**config.mk**
```make
export PLATFORM = ihp-sg13g2
export DESIGN_NAME = exec_alu_unit
export DESIGN_NICKNAME = d
export VERILOG_FILES = /design/src/rtl/alu_pkg.sv /design/src/rtl/div_iter.sv /design/src/rtl/exec_alu_unit.sv
export SDC_FILE = /design/constraint.sdc
export NUM_CORES = 2
export LEC_CHECK = 0
export BUFFER_PORTS_ARGS = -buffer_cell sg13g2_buf_2
export CAP_MARGIN = 40
export CORE_MARGIN = 24
export CORE_UTILIZATION = 40
export CTS_CLUSTER_DIAMETER = 30
export DETAILED_ROUTE_END_ITERATION = 10
export PLACE_DENSITY = 0.51
export SKIP_LAST_GASP = 1
export SLEW_MARGIN = 20
export SYNTH_ARGS = -nofsm -noshare
export SYNTH_HDL_FRONTEND = slang
export SYNTH_SLANG_ARGS = --single-unit
```
**constraint.sdc**
```tcl
create_clock -name CLK -period 7.25 [get_ports CLK]
set_input_delay 1.45 -clock CLK [delete_from_list [all_inputs] [get_ports CLK]]
set_output_delay 1.45 -clock CLK [all_outputs]
set_load 0.01 [all_outputs]
```
**src/rtl/alu_pkg.sv**
```systemverilog
// Shared constants, FSM state type and the single-cycle RV32I datapath
// for the execute-stage arithmetic unit.
package alu_pkg;

  localparam int XLEN = 32;

  localparam logic [3:0] ALU_AND  = 4'b0000;
  localparam logic [3:0] ALU_OR   = 4'b0001;
  localparam logic [3:0] ALU_ADD  = 4'b0010;
  localparam logic [3:0] ALU_SUB  = 4'b0011;
  localparam logic [3:0] ALU_SLL  = 4'b0100;
  localparam logic [3:0] ALU_SLT  = 4'b0101;
  localparam logic [3:0] ALU_SLTU = 4'b0110;
  localparam logic [3:0] ALU_XOR  = 4'b0111;
  localparam logic [3:0] ALU_SRL  = 4'b1000;
  localparam logic [3:0] ALU_SRA  = 4'b1001;

  localparam logic [2:0] MD_MUL    = 3'b000;
  localparam logic [2:0] MD_MULH   = 3'b001;
  localparam logic [2:0] MD_MULHSU = 3'b010;
  localparam logic [2:0] MD_MULHU  = 3'b011;
  localparam logic [2:0] MD_DIV    = 3'b100;
  localparam logic [2:0] MD_DIVU   = 3'b101;
  localparam logic [2:0] MD_REM    = 3'b110;
  localparam logic [2:0] MD_REMU   = 3'b111;

  typedef enum logic [1:0] {
    IDLE = 2'd0,
    MUL  = 2'd1,
    DIV  = 2'd2
  } state_t;

  typedef struct packed {
    logic [XLEN-1:0] result;
    logic            illegal;
  } base_res_t;

  // Undefined codes yield a zero result flagged illegal.
  function automatic base_res_t alu_base(input logic [3:0]      ctrl,
                                         input logic [XLEN-1:0] a,
                                         input logic [XLEN-1:0] b);
    base_res_t r;
    r.result  = '0;
    r.illegal = 1'b0;
    case (ctrl)
      ALU_AND:  r.result = a & b;
      ALU_OR:   r.result = a | b;
      ALU_ADD:  r.result = a + b;
      ALU_SUB:  r.result = a - b;
      ALU_SLL:  r.result = a << b[4:0];
      ALU_SLT:  r.result = {{(XLEN-1){1'b0}}, $signed(a) < $signed(b)};
      ALU_SLTU: r.result = {{(XLEN-1){1'b0}}, a < b};
      ALU_XOR:  r.result = a ^ b;
      ALU_SRL:  r.result = a >> b[4:0];
      ALU_SRA:  r.result = $signed(a) >>> b[4:0];
      default:  r.illegal = 1'b1;
    endcase
    return r;
  endfunction

endpackage

```
**src/rtl/div_iter.sv**
```systemverilog
// Restoring radix-2 divider on unsigned magnitudes: one quotient bit per
// cycle, done pulses for one cycle after the 32nd step.
module div_iter
  import alu_pkg::*;
(
  input  logic            clk,
  input  logic            srst,
  input  logic            start,
  input  logic [XLEN-1:0] dividend,
  input  logic [XLEN-1:0] divisor,
  output logic            done,
  output logic [XLEN-1:0] quotient,
  output logic [XLEN-1:0] remainder
);

  logic [XLEN-1:0] quo_reg;
  logic [XLEN-1:0] rem_reg;
  logic [XLEN-1:0] dvs_reg;
  logic [4:0]      cnt_reg;
  logic            active_reg;
  logic            done_reg;
  logic [XLEN:0]   shifted;
  logic [XLEN:0]   trial;

  // The partial remainder stays below the divisor, so a borrow out of
  // bit XLEN is exactly "trial subtraction went negative".
  assign shifted = {rem_reg, quo_reg[XLEN-1]};
  assign trial   = shifted - {1'b0, dvs_reg};

  always_ff @(posedge clk) begin
    if (srst) begin
      quo_reg    <= '0;
      rem_reg    <= '0;
      dvs_reg    <= '0;
      cnt_reg    <= '0;
      active_reg <= 1'b0;
      done_reg   <= 1'b0;
    end else begin
      done_reg <= 1'b0;
      if (start) begin
        quo_reg    <= dividend;
        rem_reg    <= '0;
        dvs_reg    <= divisor;
        cnt_reg    <= '0;
        active_reg <= 1'b1;
      end else if (active_reg) begin
        if (trial[XLEN]) begin
          rem_reg <= shifted[XLEN-1:0];
          quo_reg <= {quo_reg[XLEN-2:0], 1'b0};
        end else begin
          rem_reg <= trial[XLEN-1:0];
          quo_reg <= {quo_reg[XLEN-2:0], 1'b1};
        end
        cnt_reg <= cnt_reg + 5'd1;
        if (cnt_reg == 5'd31) begin
          active_reg <= 1'b0;
          done_reg   <= 1'b1;
        end
      end
    end
  end

  assign done      = done_reg;
  assign quotient  = quo_reg;
  assign remainder = rem_reg;

endmodule

```
**src/rtl/exec_alu_unit.sv**
```systemverilog
// Execute-stage arithmetic unit: single-cycle RV32I ops, pipelined RV32M
// multiply, iterative divide, registered result behind a valid/ready pair.
module exec_alu_unit #(
  parameter int XLEN        = 32,
  parameter int MUL_LATENCY = 2
) (
  input  logic            CLK,
  input  logic            RESET,
  input  logic            IN_VALID,
  output logic            IN_READY,
  input  logic [3:0]      ALU_CTRL,
  input  logic            MD_EN,
  input  logic [2:0]      MD_OP,
  input  logic [XLEN-1:0] DATA1,
  input  logic [XLEN-1:0] DATA2,
  output logic            OUT_VALID,
  input  logic            OUT_READY,
  output logic [XLEN-1:0] RESULT,
  output logic            ZERO,
  output logic            ILLEGAL,
  output logic            BUSY
);
  import alu_pkg::*;

  localparam logic [1:0]      MUL_CNT_INIT = 2'(MUL_LATENCY > 1 ? MUL_LATENCY - 2 : 0);
  localparam logic [XLEN-1:0] INT_MIN      = {1'b1, {(XLEN-1){1'b0}}};

  state_t          state_reg, state_next;
  logic            out_valid_reg;
  logic [XLEN-1:0] result_reg;
  logic            zero_reg;
  logic            illegal_reg;
  logic [1:0]      mul_cnt_reg;
  logic            div_rem_reg, neg_q_reg, neg_r_reg;

  logic            in_ready, accept;
  logic            is_mul, is_div, div_signed;
  logic            div_by_zero, div_ovf, div_special;
  logic            div_start, div_done;
  logic [XLEN-1:0] a_mag, b_mag, div_q, div_r, q_fix, r_fix, spec_res;
  logic [2*XLEN-1:0] mul_a, mul_b, mul_prod;
  logic [XLEN-1:0] mul_sel, mul_out;
  base_res_t       base_res;
  logic            wr_en, wr_illegal;
  logic [XLEN-1:0] wr_data;

  assign in_ready = (state_reg == IDLE) && (!out_valid_reg || OUT_READY);
  assign accept   = IN_VALID && in_ready;
  assign is_mul   = MD_EN && !MD_OP[2];
  assign is_div   = MD_EN && MD_OP[2];
  assign div_signed = !MD_OP[0];

  assign base_res = alu_base(ALU_CTRL, DATA1, DATA2);

  // Low 2*XLEN bits of the product of sign/zero-extended operands equal
  // the low bits of the 33x33 signed product.
  assign mul_a    = {{XLEN{DATA1[XLEN-1] && (MD_OP != MD_MULHU)}}, DATA1};
  assign mul_b    = {{XLEN{DATA2[XLEN-1] && (MD_OP == MD_MUL || MD_OP == MD_MULH)}}, DATA2};
  assign mul_prod = mul_a * mul_b;
  assign mul_sel  = (MD_OP == MD_MUL) ? mul_prod[XLEN-1:0] : mul_prod[2*XLEN-1:XLEN];

  generate
    if (MUL_LATENCY == 1) begin : g_mul_comb
      assign mul_out = mul_sel;
    end else begin : g_mul_pipe
      logic [XLEN-1:0] pipe_reg [0:MUL_LATENCY-2];
      for (genvar gi = 0; gi < MUL_LATENCY - 1; gi++) begin : g_stage
        if (gi == 0) begin : g_first
          always_ff @(posedge CLK) pipe_reg[0] <= mul_sel;
        end else begin : g_next
          always_ff @(posedge CLK) pipe_reg[gi] <= pipe_reg[gi-1];
        end
      end
      assign mul_out = pipe_reg[MUL_LATENCY-2];
    end
  endgenerate

  assign div_by_zero = (DATA2 == '0);
  assign div_ovf     = div_signed && (DATA1 == INT_MIN) && (DATA2 == '1);
  assign div_special = div_by_zero || div_ovf;
  assign spec_res    = MD_OP[1] ? (div_by_zero ? DATA1 : '0)
                                : (div_by_zero ? '1 : INT_MIN);
  assign a_mag = (div_signed && DATA1[XLEN-1]) ? -DATA1 : DATA1;
  assign b_mag = (div_signed && DATA2[XLEN-1]) ? -DATA2 : DATA2;

  div_iter u_div (
    .clk       (CLK),
    .srst      (RESET),
    .start     (div_start),
    .dividend  (a_mag),
    .divisor   (b_mag),
    .done      (div_done),
    .quotient  (div_q),
    .remainder (div_r)
  );

  assign q_fix = neg_q_reg ? -div_q : div_q;
  assign r_fix = neg_r_reg ? -div_r : div_r;

  always_ff @(posedge CLK) begin
    if (RESET) state_reg <= IDLE;
    else       state_reg <= state_next;
  end

  always_comb begin
    state_next = state_reg;
    case (state_reg)
      IDLE: begin
        if (accept && is_mul && (MUL_LATENCY > 1))   state_next = MUL;
        else if (accept && is_div && !div_special)   state_next = DIV;
      end
      MUL:     if (mul_cnt_reg == 2'd0) state_next = IDLE;
      DIV:     if (div_done)            state_next = IDLE;
      default: state_next = IDLE;
    endcase
  end

  always_comb begin
    wr_en      = 1'b0;
    wr_data    = '0;
    wr_illegal = 1'b0;
    div_start  = 1'b0;
    case (state_reg)
      IDLE: begin
        if (accept) begin
          if (!MD_EN) begin
            wr_en      = 1'b1;
            wr_data    = base_res.result;
            wr_illegal = base_res.illegal;
          end else if (is_mul) begin
            if (MUL_LATENCY == 1) begin
              wr_en   = 1'b1;
              wr_data = mul_out;
            end
          end else if (div_special) begin
            wr_en   = 1'b1;
            wr_data = spec_res;
          end else begin
            div_start = 1'b1;
          end
        end
      end
      MUL: begin
        if (mul_cnt_reg == 2'd0) begin
          wr_en   = 1'b1;
          wr_data = mul_out;
        end
      end
      DIV: begin
        if (div_done) begin
          wr_en   = 1'b1;
          wr_data = div_rem_reg ? r_fix : q_fix;
        end
      end
      default: ;
    endcase
  end

  // A multi-cycle op is only accepted once the output slot is free, so a
  // completing MUL/DIV never overwrites an unconsumed result.
  always_ff @(posedge CLK) begin
    if (RESET) begin
      out_valid_reg <= 1'b0;
      result_reg    <= '0;
      zero_reg      <= 1'b0;
      illegal_reg   <= 1'b0;
      mul_cnt_reg   <= 2'd0;
      div_rem_reg   <= 1'b0;
      neg_q_reg     <= 1'b0;
      neg_r_reg     <= 1'b0;
    end else begin
      if (wr_en) begin
        out_valid_reg <= 1'b1;
        result_reg    <= wr_data;
        zero_reg      <= (wr_data == '0);
        illegal_reg   <= wr_illegal;
      end else if (OUT_READY) begin
        out_valid_reg <= 1'b0;
      end
      if (accept && is_mul)
        mul_cnt_reg <= MUL_CNT_INIT;
      else if (state_reg == MUL && mul_cnt_reg != 2'd0)
        mul_cnt_reg <= mul_cnt_reg - 2'd1;
      if (div_start) begin
        div_rem_reg <= MD_OP[1];
        neg_q_reg   <= div_signed && (DATA1[XLEN-1] ^ DATA2[XLEN-1]);
        neg_r_reg   <= div_signed && DATA1[XLEN-1];
      end
    end
  end

  assign IN_READY  = in_ready;
  assign OUT_VALID = out_valid_reg;
  assign RESULT    = result_reg;
  assign ZERO      = zero_reg;
  assign ILLEGAL   = illegal_reg;
  assign BUSY      = (state_reg != IDLE);

endmodule

```
==> results.md <==
* Run status: finished, violations left
* Failing checks: max-fanout violations, negative setup slack
* RSZ-0062 raised after global routing: true
* Critical path endpoint category: flop
* Die area at 421,100 um2
* Area grow syn2layout at 19.07%
* FF+latch count, synth at 177
* Worst-path fanout max at 8
* Max capacitance violation total at 0
* Later-pin clock latency in the skew report at between 300 and 400 ps
* Hold Buf Count CTS at 0
* H-tree level count at 5
* Top Metal Used: Metal5
* Avg Cell Area, Syn at 10.95 um2
* Reg2reg start: u_div.remainder[0]
* Drt total wl at roughly 460 mm
* Worst Slack Setup Final at -445.0 ps
* First-pass detailed-route iteration total at 5
* Multi-input logic area at 115,100 um2
* Max Transition Viols Final at 0
* Ratio of cells with drive above 1 in the final layout at 7.610%
* Wirelength per Cell at 27.86 um
* GRT overflow at 0
* I/O pin count at 113
* Layout Nets at 16,660
* Total CTS buffers at 49
* Die Wd at 649.0 um
* Number of global-route vias before repair at 92,530
* Core area at 358,900 um2
* Fillers at 23,230
* Fin util at 47.93%
* Cells after Synth at 13,200
* Initial antenna violation count at 3
* Root Buffer: buf_16
* Most numerous cell in the Yosys netlist: nand2_1
* Worst rel slew slack at 57.92%
* Routability cong. at 0.6010
* Min cycle time layout at roughly 7700 ps
* Wire length on Metal3 at 192.6 mm
* Synth area leaders: xnor2_1, nand2_1, o21ai_1
* Cell Count Post-Placement at between 15,000 and 20,000
* DP Wirelength at 399.2 mm
* Launch point of the worst path: DATA1[15]
* Ys flop type: dfrbpq_1
* Min-delay src: RESULT[0]
* Setup crit start kind: primary input
* Synthesized area at 144,500 um2
* Sink Count at 177
* Iteration-0 DRC Markers at 7,696
* Vias post-DR at 101,400
* Hold Slack at between 200 and 300 ps
* Setup violations, final at 8
* CTS tree: done
* Non-filler instance count after layout at 16,600
* Area fraction of the dominant cell type after synthesis at 18.31%
* # port buffers at roughly 110
* Commonest cells post-synth: nand2_1, xnor2_1, o21ai_1
* Die outline height at 649.0 um
* Slowest-stage cell, CP: xnor2_1
* Clock transition at the registers of the reported paths at 30 ps
* Slew @ Worst Pin at around 1100 ps
* Reg area at 8671 um2
* Crit-path max cell delay at 470 ps
* Total track usage at between 10% and 20%
* Vias/cell at slightly above 6
* DRC violations left at 0
* Top Family by Delay on Critical Path: buffers and inverters
* YS warnings at 1
* Starting density of the core at between 40% and 50%
* Yosys cell types at 42
* WL Metal2 at 220.9 mm
* First-pass GRT wire length at 668.9 mm
* Clock skew at 12.43 ps
* Critical path class: primary input to flop
* CP Data Arrival Time at 7870 ps
* Antenna-violating nets left at 0
* Pins over their fanout limit at 1
* Synth area leader: xnor2_1
* Final Hold Viols at 0
* WP buf/inv at 41
* Critical Path Most Common Cell: buf_1
* Worst Hold Class: flop to flop
* Worst EP required at roughly 7400 ps
* ANT cells at 0
* Fin crit share at 106.1%
* Well-Tap Cells at 0
* Num rows at 158
* Metal4 wire len at 46.50 mm
* Seq/Total Area, Yosys at 6.003%
* Fmax achieved at around 0.13 GHz
* Deepest clock path buffer count at 3
* Largest net degree at the start of global routing at 17
-- metrics by stage --
step | setup TNS, ps | area (um2) | setup slack [ps]
final | -2093 | 172000 | -445.0
after global routing | -5610 | 172000 | -826.4
after CTS | -492.0 | 168700 | -111.2
after detailed placement | -4955 | 165000 | -898.6
after global placement | -3603 | 165000 | -776.5
after floorplan | 0 | 145700 | 583.0
-- logic make-up after synthesis --
logic type / synth area share, %
and+or+nand+nor: 30.58
AOI/OAI and AO/OA: 21.49
xor gates and xnor gates: 24.35
buffers and inverters: 14.69
muxes: 2.880
DFF: 6.003
other: 0.005024
-- cells in the final DEF, fill, tap and decap left out, types with 235 or more instances in the layout --
cell type and n:
buf_1 3836, nand2_1 1983, xnor2_1 1822, o21ai_1 1375
nor2_1 987, a21oi_1 860, buf_2 609, xor2_1 601
a22oi_1 360, and2_1 355, inv_1 315, a21o_1 310
nand2b_1 279, nand4_1 262, buf_8 252, nand3_1 250
or2_1 235, nor3_1 235
-- layer usage --
layer	vias up	global-route usage [%]
Metal1	50330	-
Metal5	-	0.1656
Metal3	5015	20.55
Metal2	45880	32.24
Metal4	147	1.885
-- tightest hold or removal path: stages (launching register included) --
cell	delay, ps
dfrbpq_1	170
nand2_1	30
a21oi_1	50
-- area by class of cell --
cell class | count | share of cell area (%)
clock inverters | 15 | 0.04747
repair buffers | 4881 | 24.96
flip-flops and latches | 177 | 5.041
clock buffers | 49 | 1.292
inverters | 307 | 0.9831
multi-input cells | 10990 | 66.93
tie cells | 177 | 0.7468
-- path summary, 6_finish.rpt --
| check | to | slack [ps] | cells past startpoint |
|---|---|---|---|
| hold reg to reg | RESULT[0] | 290 | 2 |
| hold / removal | RESULT[0] | 290 | 2 |
| setup / recovery | g_mul_pipe.pipe_reg[0][27] | -440 | 62 |
| setup reg to reg | u_div.remainder[6] | 1120 | 37 |
-- timing repair --
item	CTS	global route
pin swaps	96	329
setup buffers	148	256
resized for setup	52	246
endpoints found under the setup margin	5	15
Power is left out: the tool's default activity adds up to more than one toggle a clock period on the data nets, which glitch-free logic cannot reach.
